**src/rtl/regfile_pkg.sv**
```systemverilog
// rtl/regfile_pkg.sv - shared types and constants for the multi-port register file
package regfile_pkg;

    localparam int XLEN_DEFAULT = 32;
    localparam int NREG_DEFAULT = 32;

    typedef enum logic {
        IDLE = 1'b0,
        SEND = 1'b1
    } dump_state_e;

    // Index width for a register count; never below one bit.
    function automatic int addr_width(input int n);
        return (n > 1) ? $clog2(n) : 1;
    endfunction

endpackage

```
**src/rtl/regfile_dump_ctrl.sv**
```systemverilog
// rtl/regfile_dump_ctrl.sv - sequential dump engine streaming every register over valid/ready
module regfile_dump_ctrl
    import regfile_pkg::*;
#(
    parameter int  XLEN = XLEN_DEFAULT,
    parameter int  NREG = NREG_DEFAULT,
    localparam int AW   = addr_width(NREG)
) (
    input  logic            clk_i,
    input  logic            rst_i,
    input  logic            dump_req_i,
    input  logic            dump_ready_i,
    output logic [AW-1:0]   cap_addr_o,
    input  logic [XLEN-1:0] cap_data_i,
    output logic            dump_busy_o,
    output logic            dump_valid_o,
    output logic [AW-1:0]   dump_idx_o,
    output logic [XLEN-1:0] dump_data_o
);

    dump_state_e   state_q, state_d;
    logic [AW-1:0] idx_q;
    logic [XLEN-1:0] data_q;
    logic          last_beat;

    assign last_beat = (idx_q == AW'(NREG - 1));

    // Next state, plus the index the array is read at for the next capture.
    always_comb begin
        state_d    = state_q;
        cap_addr_o = idx_q + 1'b1;
        case (state_q)
            IDLE: begin
                cap_addr_o = '0;
                if (dump_req_i) state_d = SEND;
            end
            SEND: begin
                if (dump_ready_i && last_beat) state_d = IDLE;
            end
            default: state_d = IDLE;
        endcase
    end

    // State register.
    always_ff @(posedge clk_i or posedge rst_i) begin
        if (rst_i) state_q <= IDLE;
        else       state_q <= state_d;
    end

    // Beat registers: captured on start and on every accept, cleared when the dump ends.
    always_ff @(posedge clk_i or posedge rst_i) begin
        if (rst_i) begin
            idx_q  <= '0;
            data_q <= '0;
        end else begin
            case (state_q)
                IDLE: begin
                    if (dump_req_i) begin
                        idx_q  <= '0;
                        data_q <= cap_data_i;
                    end
                end
                SEND: begin
                    if (dump_ready_i) begin
                        if (last_beat) begin
                            idx_q  <= '0;
                            data_q <= '0;
                        end else begin
                            idx_q  <= cap_addr_o;
                            data_q <= cap_data_i;
                        end
                    end
                end
                default: begin
                    idx_q  <= '0;
                    data_q <= '0;
                end
            endcase
        end
    end

    assign dump_busy_o  = (state_q == SEND);
    assign dump_valid_o = (state_q == SEND);
    assign dump_idx_o   = idx_q;
    assign dump_data_o  = data_q;

endmodule

```
**src/rtl/regfile_mp.sv**
```systemverilog
// rtl/regfile_mp.sv - parametrised multi-port register file with bypass, zero register and dump
module regfile_mp
    import regfile_pkg::*;
#(
    parameter int  XLEN     = XLEN_DEFAULT,
    parameter int  NREG     = NREG_DEFAULT,
    parameter int  NRD      = 2,
    parameter int  NWR      = 1,
    parameter int  BYPASS   = 1,
    parameter int  ZERO_REG = 1,
    localparam int AW       = addr_width(NREG)
) (
    input  logic                      clk_i,
    input  logic                      rst_i,
    input  logic [NRD-1:0][AW-1:0]    rd_addr_i,
    output logic [NRD-1:0][XLEN-1:0]  rd_data_o,
    input  logic [NWR-1:0]            wr_en_i,
    input  logic [NWR-1:0][AW-1:0]    wr_addr_i,
    input  logic [NWR-1:0][XLEN-1:0]  wr_data_i,
    input  logic                      dump_req_i,
    output logic                      dump_busy_o,
    output logic                      dump_valid_o,
    input  logic                      dump_ready_i,
    output logic [AW-1:0]             dump_idx_o,
    output logic [XLEN-1:0]           dump_data_o
);

    logic [XLEN-1:0] mem [NREG];
    logic [AW-1:0]   cap_addr;
    logic [XLEN-1:0] cap_data;

    // Array update; later ports overwrite earlier ones so the highest index wins.
    always_ff @(posedge clk_i or posedge rst_i) begin
        if (rst_i) begin
            for (int r = 0; r < NREG; r++) mem[r] <= '0;
        end else begin
            for (int p = 0; p < NWR; p++) begin
                if (wr_en_i[p] && !((ZERO_REG != 0) && (wr_addr_i[p] == '0)))
                    mem[wr_addr_i[p]] <= wr_data_i[p];
            end
        end
    end

    // Read muxes: array value, overridden by matching writes, then forced zero for reg 0.
    always_comb begin
        for (int k = 0; k < NRD; k++) begin
            rd_data_o[k] = mem[rd_addr_i[k]];
            if (BYPASS != 0) begin
                for (int p = 0; p < NWR; p++) begin
                    if (wr_en_i[p] && (wr_addr_i[p] == rd_addr_i[k]))
                        rd_data_o[k] = wr_data_i[p];
                end
            end
            if ((ZERO_REG != 0) && (rd_addr_i[k] == '0))
                rd_data_o[k] = '0;
        end
    end

    // Dump captures see the pre-edge array, never the bypass path.
    assign cap_data = ((ZERO_REG != 0) && (cap_addr == '0)) ? '0 : mem[cap_addr];

    regfile_dump_ctrl #(
        .XLEN (XLEN),
        .NREG (NREG)
    ) u_dump_ctrl (
        .clk_i        (clk_i),
        .rst_i        (rst_i),
        .dump_req_i   (dump_req_i),
        .dump_ready_i (dump_ready_i),
        .cap_addr_o   (cap_addr),
        .cap_data_i   (cap_data),
        .dump_busy_o  (dump_busy_o),
        .dump_valid_o (dump_valid_o),
        .dump_idx_o   (dump_idx_o),
        .dump_data_o  (dump_data_o)
    );

endmodule

```
**config.mk**
```make
export PLATFORM = ihp-sg13g2
export DESIGN_NAME = regfile_mp
export DESIGN_NICKNAME = d
export VERILOG_FILES = /design/src/rtl/regfile_pkg.sv /design/src/rtl/regfile_dump_ctrl.sv /design/src/rtl/regfile_mp.sv
export SDC_FILE = /design/constraint.sdc
export NUM_CORES = 2
export LEC_CHECK = 0
export BUFFER_PORTS_ARGS = -buffer_cell sg13g2_buf_2
export CORE_ASPECT_RATIO = 1.1
export CORE_UTILIZATION = 35
export DETAILED_ROUTE_END_ITERATION = 10
export PLACE_DENSITY = 0.47
export RECOVER_POWER = 100
export SLEW_MARGIN = 20
export SYNTH_ARGS = -nofsm -noshare
export SYNTH_HDL_FRONTEND = slang
export SYNTH_SLANG_ARGS = --single-unit
```
**constraint.sdc**
```tcl
create_clock -name clk_i -period 58.9 [get_ports clk_i]
set_input_delay 14.725 -clock clk_i [delete_from_list [all_inputs] [get_ports clk_i]]
set_output_delay 14.725 -clock clk_i [all_outputs]
set_load 0.02 [all_outputs]
```
**ihp-sg13g2_excerpts/config.mk**
```make
# From ihp-sg13g2/config.mk (excerpt)
# A value set with ?= is a default, which the design's own settings replace.
export DONT_USE_CELLS += \
sg13g2_lgcp_1 \
sg13g2_sighold \
sg13g2_slgcp_1 \
sg13g2_dfrbp_2
export IO_PLACER_V ?= Metal2
export IO_PLACER_H ?= Metal3
export MIN_ROUTING_LAYER    ?= Metal2
export MAX_ROUTING_LAYER    ?= Metal5
```
**ihp-sg13g2_excerpts/tech.lef**
```lef
# From ihp-sg13g2/lef/sg13g2_tech.lef (excerpt)
LAYER Metal2
  TYPE ROUTING ;
  DIRECTION VERTICAL ;
  PITCH 0.48 ;
  WIDTH 0.20 ;
END Metal2
LAYER Metal3
  TYPE ROUTING ;
  DIRECTION HORIZONTAL ;
  PITCH 0.42 ;
  WIDTH 0.20 ;
END Metal3
LAYER Metal4
  TYPE ROUTING ;
  DIRECTION VERTICAL ;
  PITCH 0.48 ;
  WIDTH 0.20 ;
END Metal4
LAYER Metal5
  TYPE ROUTING ;
  DIRECTION HORIZONTAL ;
  PITCH 0.42 ;
  WIDTH 0.20 ;
END Metal5
# From ihp-sg13g2/lef/sg13g2_stdcell.lef (excerpt)
SITE CoreSite
  CLASS CORE ;
  SIZE 0.48 BY 3.78 ;
END CoreSite
```
**ihp-sg13g2_excerpts/setRC.tcl**
```tcl
# From ihp-sg13g2/setRC.tcl (excerpt)
# kohm/um and pF/um, for estimates until the routed wires are extracted.
set_layer_rc -layer Metal2 -resistance 2.53519E-03 -capacitance 1.69121E-04
set_layer_rc -layer Metal3 -resistance 1.54329E-03 -capacitance 1.82832E-04
set_layer_rc -layer Metal4 -resistance 6.31424E-04 -capacitance 1.66454E-04
set_layer_rc -layer Metal5 -resistance 6.84051E-04 -capacitance 8.57431E-05
set_wire_rc -signal -resistance 2.07259E-03 -capacitance 1.73072E-04
set_wire_rc -clock -resistance 2.48603E-03 -capacitance 1.44812E-04
```
**ihp-sg13g2_excerpts/cells.lib**
```liberty
/* An excerpt, not the whole library; the values are those that the flow read. It holds, for a
   selection of cell families, the type with the most total area after synthesis. Some cells of the
   worst setup path after layout are included. Delay tables are given for some arcs of that path,
   cut to the rows and columns near its slews and loads. Where several tables fit an arc's edges,
   the slowest sets its delay; tables that set no delay on this path are left out. Further tables
   are examples, with their first few index points only. Other cells, attributes and tables are
   omitted. */
/* ihp-sg13g2/lib/sg13g2_stdcell_typ_1p20V_25C.lib */
library (sg13g2_stdcell_typ_1p20V_25C) {
  delay_model : table_lookup;
  capacitive_load_unit (1,pf);
  leakage_power_unit : "1pW";
  time_unit : "1ns";
  voltage_unit : "1V";
  nom_temperature : 25;
  nom_voltage : 1.2;
  operating_conditions (sg13g2_stdcell_typ_1p20V_25C) {
    process : 1;
    temperature : 25;
    voltage : 1.2;
  }
  lu_table_template (TIMING_DELAY_7x7ds1) {
    variable_1 : input_net_transition;
    variable_2 : total_output_net_capacitance;
  }
  power_lut_template (passive_POWER_7x1ds1) {
    variable_1 : input_transition_time;
  }
  cell (sg13g2_a22oi_1) {
    area : 10.8486;
    pin (Y) {
      direction : "output";
      function : "!((A1*A2)+(B1*B2))";
      timing () {
        related_pin : "A2";
        timing_sense : negative_unate;
        timing_type : combinational;
        when : "(A1 * B1)";
        cell_rise (TIMING_DELAY_7x7ds1) {
          index_1 ("0.0186, 0.0966, 0.174");
          index_2 ("0.001, 0.0234, 0.039");
          values ( \
            "0.0613914, 0.19217, 0.281642", \
            "0.0914372, 0.225951, 0.315976", \
            "0.110246, 0.254308, 0.345001" \
          );
        }
      }
    }
    pin (A1) {
      direction : "input";
      capacitance : 0.00310361;
    }
    pin (A2) {
      direction : "input";
      capacitance : 0.00309569;
    }
    pin (B1) {
      direction : "input";
      capacitance : 0.00303787;
    }
    pin (B2) {
      direction : "input";
      capacitance : 0.00301539;
    }
  }
  cell (sg13g2_buf_1) {
    area : 7.2576;
    pin (X) {
      direction : "output";
      function : "A";
      timing () {
        related_pin : "A";
        timing_sense : positive_unate;
        timing_type : combinational;
        cell_fall (TIMING_DELAY_7x7ds1) {
          index_1 ("0.0186, 0.0966");
          index_2 ("0.0234, 0.039, 0.0648");
          values ( \
            "0.107891, 0.142774, 0.200168", \
            "0.142136, 0.177085, 0.234525" \
          );
        }
      }
    }
    pin (A) {
      direction : "input";
      capacitance : 0.00226339;
    }
  }
  cell (sg13g2_dfrbpq_1) {
    area : 48.9888;
    cell_leakage_power : 510.516;
    pin (Q) {
      direction : "output";
      function : "IQ";
    }
    pin (CLK) {
      direction : "input";
      capacitance : 0.00276968;
      internal_power () {
        rise_power (passive_POWER_7x1ds1) {
          index_1 ("0.0186, 0.0966, 0.174");
          values ( \
            "0.0110468, 0.0106605, 0.0106869" \
          );
        }
      }
    }
    pin (D) {
      direction : "input";
      capacitance : 0.00141962;
    }
    pin (RESET_B) {
      direction : "input";
      capacitance : 0.00508666;
    }
    ff (IQ,IQN) {
      clear : "RESET_B'";
      clocked_on : "CLK";
      next_state : "D";
    }
  }
  cell (sg13g2_mux2_1) {
    area : 18.144;
    cell_leakage_power : 246.339;
    pin (X) {
      direction : "output";
      function : "(!S*A0)+(S*A1)";
      timing () {
        related_pin : "A1";
        timing_sense : positive_unate;
        timing_type : combinational;
        cell_fall (TIMING_DELAY_7x7ds1) {
          index_1 ("0.0186, 0.0966");
          index_2 ("0.001, 0.0234");
          values ( \
            "0.0969935, 0.171768", \
            "0.128675, 0.204437" \
          );
        }
      }
    }
    pin (A0) {
      direction : "input";
      capacitance : 0.00278055;
    }
    pin (A1) {
      direction : "input";
      capacitance : 0.00288461;
    }
    pin (S) {
      direction : "input";
      capacitance : 0.00505031;
    }
  }
  cell (sg13g2_nand2_1) {
    area : 7.2576;
    pin (Y) {
      direction : "output";
      function : "!(A*B)";
      timing () {
        related_pin : "B";
        timing_sense : negative_unate;
        timing_type : combinational;
        cell_rise (TIMING_DELAY_7x7ds1) {
          index_1 ("0.0186, 0.0966");
          index_2 ("0.001, 0.0234");
          values ( \
            "0.0264791, 0.090237", \
            "0.0522366, 0.133473" \
          );
        }
      }
    }
    pin (A) {
      direction : "input";
      capacitance : 0.00288593;
    }
    pin (B) {
      direction : "input";
      capacitance : 0.00297812;
    }
  }
  cell (sg13g2_o21ai_1) {
    area : 9.072;
    cell_leakage_power : 126.64;
    pin (Y) {
      direction : "output";
      function : "!((A1+A2)*B1)";
    }
    pin (A1) {
      direction : "input";
      capacitance : 0.00337155;
    }
    pin (A2) {
      direction : "input";
      capacitance : 0.0033406;
    }
    pin (B1) {
      direction : "input";
      capacitance : 0.00320963;
    }
  }
}
```
* Yosys cells after proc, flatten, opt, wreduce, memory -nomap -nowiden *
Cells that the tools add are included.

word-level totals
  register bits = 1062
  input bits = 52
  output and inout bits = 103

cells by class
  add/sub/neg operators = 1
  magnitude comparators = 5
  equality and inequality tests = 5
  mux-type cells = 29
  bitwise gates (word level) = 5
  reductions and logical operators = 11

operators by type and width
  kind                 number
  $bwmux 1024          1
  $bmux 32 s5          3
  $mux 32              15
  $demux 32 s5         1
  $pmux 32 s2          1
  $ge 6x6->1 const B   4
  $not 5->6            4
  $logic_not 5->1      4
  $mux 5               4
  $eq 5x5->1           2
  $pmux 5 s2           1
  $lt 6x1->1 const B   1
  $add 5x1->5 const B  1
  $eq 5x5->1 const B   1
  $logic_and 1x1->1    5
  $ne 2x2->1 const B   2
  $mux 1               2
  $pmux 1 s2           1
  $reduce_and 2->1     1
  $logic_not 1->1      1
  $not 1->1            1

* Longest topological paths before layout *
  word-level depth = 10
  gate-level depth with buffers = 11

* Modules after synthesis *
Synthesis repeated with hierarchy kept, for this count alone.

second synthesis, totals
  cell total of the unflattened synthesis = 4836
  area total of the unflattened synthesis = 118953.3 sq um

modules (own cells, without submodules)
  module             times used  cells an instance  area each (sq um)  seq. area each (sq um)
  regfile_mp         1           4625               115558.6           48596.9
  regfile_dump_ctrl  1           211                3394.7             1861.6

* Worst setup path before layout *
No wires, ideal clock.

  path type = input to output
  start = in rd_addr_i[0] (netlist name)
  end = out rd_data_o[3] (netlist name)
  arrival time = 15.847 ns
  data required time = 44.175 ns
  setup slack = 28.328 ns
  stages = 8
  cells stage by stage = buf_4 -> buf_8 -> buf_8 -> buf_2 -> mux4_1 -> mux4_1 -> a22oi_1 -> nand2_1

RTL lines
  what             line              source
  start, declared  regfile_mp.sv:15  input logic [NRD-1:0][AW-1:0] rd_addr_i,
  end, declared    regfile_mp.sv:16  output logic [NRD-1:0][XLEN-1:0] rd_data_o,

* Cells and area after synthesis, for the excerpt's cell types *
cells by type
  cell type                      number  area of all instances (sq um)
  dfrbpq_1                       1030    50458.5
  mux2_1                         1218    22099.4
  o21ai_1                        487     4418.1
  a22oi_1                        237     2571.1
  nand2_1                        267     1937.8
  buf_1                          178     1291.9
  types not in the excerpt (33)  2356    39025.9
  all cells                      5773    121802.6

* Slew, load and delay along the final worst setup path *
Loads are pin plus wire capacitance. Wire resistance can move a delay away from a plain table lookup.

launch
  path type = input to output
  input arrival = 14.7250 ns

arcs
  cell type  timing arc  transitions   wire delay to the input (ns)  slew at the input (ns)  load capacitance (pF)  arc delay (ns)  output arrival (ns)
  buf_1      A to X      rise to rise  0.0000                        0.0001                  0.0717                 0.2388          14.9639
  buf_1      A to X      rise to rise  0.0033                        0.2944                  0.0534                 0.2788          15.2459
  buf_1      A to X      rise to rise  0.0005                        0.2226                  0.0459                 0.2428          15.4892
  buf_1      A to X      rise to rise  0.0006                        0.1924                  0.0793                 0.3295          15.8194
  buf_1      A to X      rise to rise  0.0018                        0.3262                  0.0366                 0.2385          16.0597
  buf_1      A to X      rise to rise  0.0005                        0.1555                  0.0599                 0.2666          16.3268
  buf_1      A to X      rise to rise  0.0014                        0.2483                  0.0436                 0.2420          16.5701
  buf_1      A to X      rise to rise  0.0007                        0.1831                  0.0377                 0.2120          16.7828
  buf_1      A to X      rise to rise  0.0011                        0.1594                  0.0556                 0.2553          17.0391
  buf_1      A to X      rise to rise  0.0025                        0.2312                  0.0516                 0.2604          17.3020
  buf_1      A to X      rise to rise  0.0014                        0.2152                  0.0707                 0.3104          17.6138
  mux4_1     S0 to X     rise to fall  0.0012                        0.2915                  0.0059                 0.3053          17.9202
  mux2_1     A1 to X     fall to fall  0.0001                        0.0504                  0.0062                 0.1274          18.0477
  nand2_1    B to Y      fall to rise  0.0001                        0.0451                  0.0044                 0.0457          18.0935
  o21ai_1    B1 to Y     rise to fall  0.0000                        0.0576                  0.0054                 0.0615          18.1550
  a22oi_1    A2 to Y     fall to rise  0.0001                        0.0765                  0.0066                 0.1173          18.2723
  nand2_1    B to Y      rise to fall  0.0001                        0.1310                  0.0054                 0.0885          18.3609
  buf_1      A to X      fall to fall  0.0001                        0.0536                  0.0251                 0.1268          18.4877

at the end point
  arrival time = 18.4883 ns
  data required time = 44.1750 ns
  setup slack = 25.6867 ns

==> flow_summary.yaml <==
pwr:
  combPwrFrac_pct: 26.4
  p_per_area_mw_per_mm2: 20.4
  pwr-share-clk_pct: 26.3
  cellLeakagePower_nw: 14400
  p_int_mw: 1.87
  vdd_drop_max_v: 0.000373
  swShare_pct: 28.7
  p_switching_mw: 0.760
  p_seq_share_pct: 47.3
grt:
  grt_overflow_total: 0
  grt_max_degree: 17
  grt_pass1_vias: 54500
  antenna_found_initial: 3
  track_usage_pct: 13.9
  grt_first_pass_wirelength_mm: 577
detailed_routing:
  first_iter_violations: 5173
  antenna_left: 0
  avgRoutedWirePerCell_um: 68.0
  viasPerCell: 8.67
  remaining_drc_errors: 0
  wl_mm: 435
  vias: 55500
  drtPass1Iterations: 5
sta:
  fmax_ghz: 0.0301
  slew_viol_final: 0
  setup_tns_ps: 0
  worstMarginPinSlew_ps: 1460
  fin_skew_ps: 29.0
  finalHoldViolCount: 0
  drv_fanout: 2
  min_period_ps: 33210
  min_period_over_period_pct: 56.4
  rsz0062_at_grt: "false"
  setup_viol: 0
  relSlewSlack_pct: 41.8
setup_path:
  cp_common_cell: "buf_1"
  crit_required_ps: 44170
  path_max_fanout: 8
  crit_chain: "buf_1 -> buf_1 -> buf_1 -> buf_1 -> buf_1 -> buf_1 -> buf_1 -> buf_1 -> buf_1 -> buf_1 -> buf_1 -> mux4_1 -> mux2_1 -> nand2_1 -> o21ai_1 -> a22oi_1 -> nand2_1 -> buf_1"
  end_kind: "output port"
  ff2ff_setup_slack_ps: 55240
  max_stage_delay_ps: 330
  criticalPathCategory: "in -> out"
  worst-endpoint-arrival_ps: 18490
  critPathSlowestCell: "buf_1"
  cp-start-kind: "input pin"
logic_synthesis:
  yosys_warnings: 1
  syn-mean-instance-area_um2: 21.1
  syn_area_mm2: 0.122
  synth_top_cells_by_area: "dfrbpq_1 41%, mux2_1 18%, mux4_1 15%"
  ys_types: 39
  seq_area_frac_synth_pct: 41.4
  yosysTopAreaCellShare_pct: 41.4
  synth_fp_nets: 5825
  synth_most_common_cell: "mux2_1"
  synth_commonest_cells: "1,218 x mux2_1, 1,030 x dfrbpq_1, 491 x mux4_1"
  synth_top_area_cell: "dfrbpq_1"
  syn_inst: 5773
  ys_ff_latch: 1030
  synth_flop_cell: "dfrbpq_1"
final_layout:
  fill_cells: 21100
  drive_gt1_share_pct: 3.83
  design_area_mm2: 0.130
  finalNetCount: 6445
  area_delta_synth_final_pct: 6.40
placed_design:
  placed_area_mm2: 0.122
  hpwl_mm: 330
  numPortBuffers: 154
  gp_congestion: 0.524
floorplanning:
  nWellTaps: 0
  die_h_um: 654
  start_util_pct: 35.2
  fp.coreArea_mm2: 0.346
  dieArea_mm2: 0.391
  pin_count: 155
  rows: 163
  fp.dieW_um: 597
clocking:
  clk_latency_ps: 460
  cts_root_buffer: "buf_16"
  path_clk_slew_ps: 30
  cts_tree: "built"
  cts_resized: 0
  ctsHoldBuffers: 0
  clock_sinks: 1030
  h-tree-depth: 5
  cts_buffers: 178
  cts_buffer_depth: 4
  cts_setup_buffers: 0
flow_run:
  max_cap_viol_count: 0
hold_path:
  hold_path_class: "reg -> reg"
status:
  status: "finished, violations left"
  violations: "max-fanout violations"
==> critical path, delay by kind of cell <==
| kind | cells | cell delay [ps] |
|---|---|---|
| compound gates | 2 | 180 |
| buf+inv | 12 | 3010 |
| simple gates | 2 | 140 |
| mux | 2 | 440 |
==> cell families (layout without fill, tap and decap cells) <==
group	count (synthesis)	in the layout	synth area share, %
other cells	0	7	0
buf+inv	829	1449	7.78
flops	1030	1030	41.4
xor+xnor	14	14	0.167
simple gates	1001	1001	7.05
mux	1709	1709	33.5
compound gates	1190	1190	10.1
==> layer usage <==
| metal | wire length (µm) | global-route usage [%] | vias up |
|---|---|---|---|
| Metal4 | 32600 | 1.44 | 125 |
| Metal2 | 201000 | 31.7 | 28300 |
| Metal3 | 199000 | 23.1 | 2953 |
| Metal5 | 2150 | 0.153 | - |
| Metal1 | - | - | 24200 |
==> final cells by class <==
cell class                 instances  area, µm²  area share, %
antenna                            7       38.1         0.0294
clock buffer                     179       8120           6.26
clock inverter                     1       7.26        0.00560
inverter                          94        519          0.400
multi-input combinational       3914      61800           47.7
sequential                      1030      50500           38.9
timing repair buffer            1175       8620           6.65
==> worst paths after layout <==
check                                                             from                                      end  cells past startpoint
max in group asynchronous                                        rst_i                     mem[725]$_DFFE_PP0P_                     12
min in group asynchronous                                        rst_i                     mem[423]$_DFFE_PP0P_                      2
worst min-delay path            u_dump_ctrl.dump_data_o[9]$_DFFE_PP0P_   u_dump_ctrl.dump_data_o[9]$_DFFE_PP0P_                      2
worst max register to register   u_dump_ctrl.dump_idx_o[0]$_DFFE_PP0P_  u_dump_ctrl.dump_data_o[24]$_DFFE_PP0P_                     14
worst max-delay path                                      rd_addr_i[2]                            rd_data_o[31]                     18
worst min register to register  u_dump_ctrl.dump_data_o[9]$_DFFE_PP0P_   u_dump_ctrl.dump_data_o[9]$_DFFE_PP0P_                      2
==> layout by cell type (no fill, tap or decap), drive strengths merged <==
cell type	instances
and4	3
a21oi	254
mux2	1218
and2	41
nand2	269
inv	95
xnor2	5
antennanp	7
nand2b	123
o21ai	487
or3	11
nor3	76
mux4	491
and3	6
nor2b	41
nand4	17
dfrbpq	1030
or2	67
nor2	221
a22oi	237
nor4	8
or4	27
nand3b	23
a21o	80
nand3	68
buf	1354
a221oi	132
xor2	9
==> power groups by stage <==
stage	clock (mW)	sequential (mW)	combinational (mW)
3_5_place_dp	0	1.25	0.683
5_1_grt	0.707	1.26	0.738
3_3_place_gp	0	1.26	0.681
6_report	0.695	1.25	0.698
4_1_cts	0.679	1.25	0.686
2_1_floorplan	0	1.27	0.486
==> sequential cells by signal (all words and copies together) (netlist names) <==
register / count
mem: 992
u_dump_ctrl.dump_data_o: 32
u_dump_ctrl.dump_idx_o: 5
u_dump_ctrl.dump_busy_o: 1
==> through the flow <==
stage | util, % | hold slack [ps] | cells | setup slack [ps] | power (mW)
3_3_place_gp | 35.1 | 313 | 6213 | 25930 | 1.94
5_1_grt | 37.4 | 348 | 6393 | 25430 | 2.71
4_1_cts | 37.5 | 330 | 6393 | 25820 | 2.61
6_report | 37.4 | 311 | 6400 | 25690 | 2.65
2_1_floorplan | - | 299 | 5773 | 26730 | 1.76
3_5_place_dp | 35.1 | 320 | 6213 | 25840 | 1.94
No activity file was read; power rests on OpenSTA's default activity.
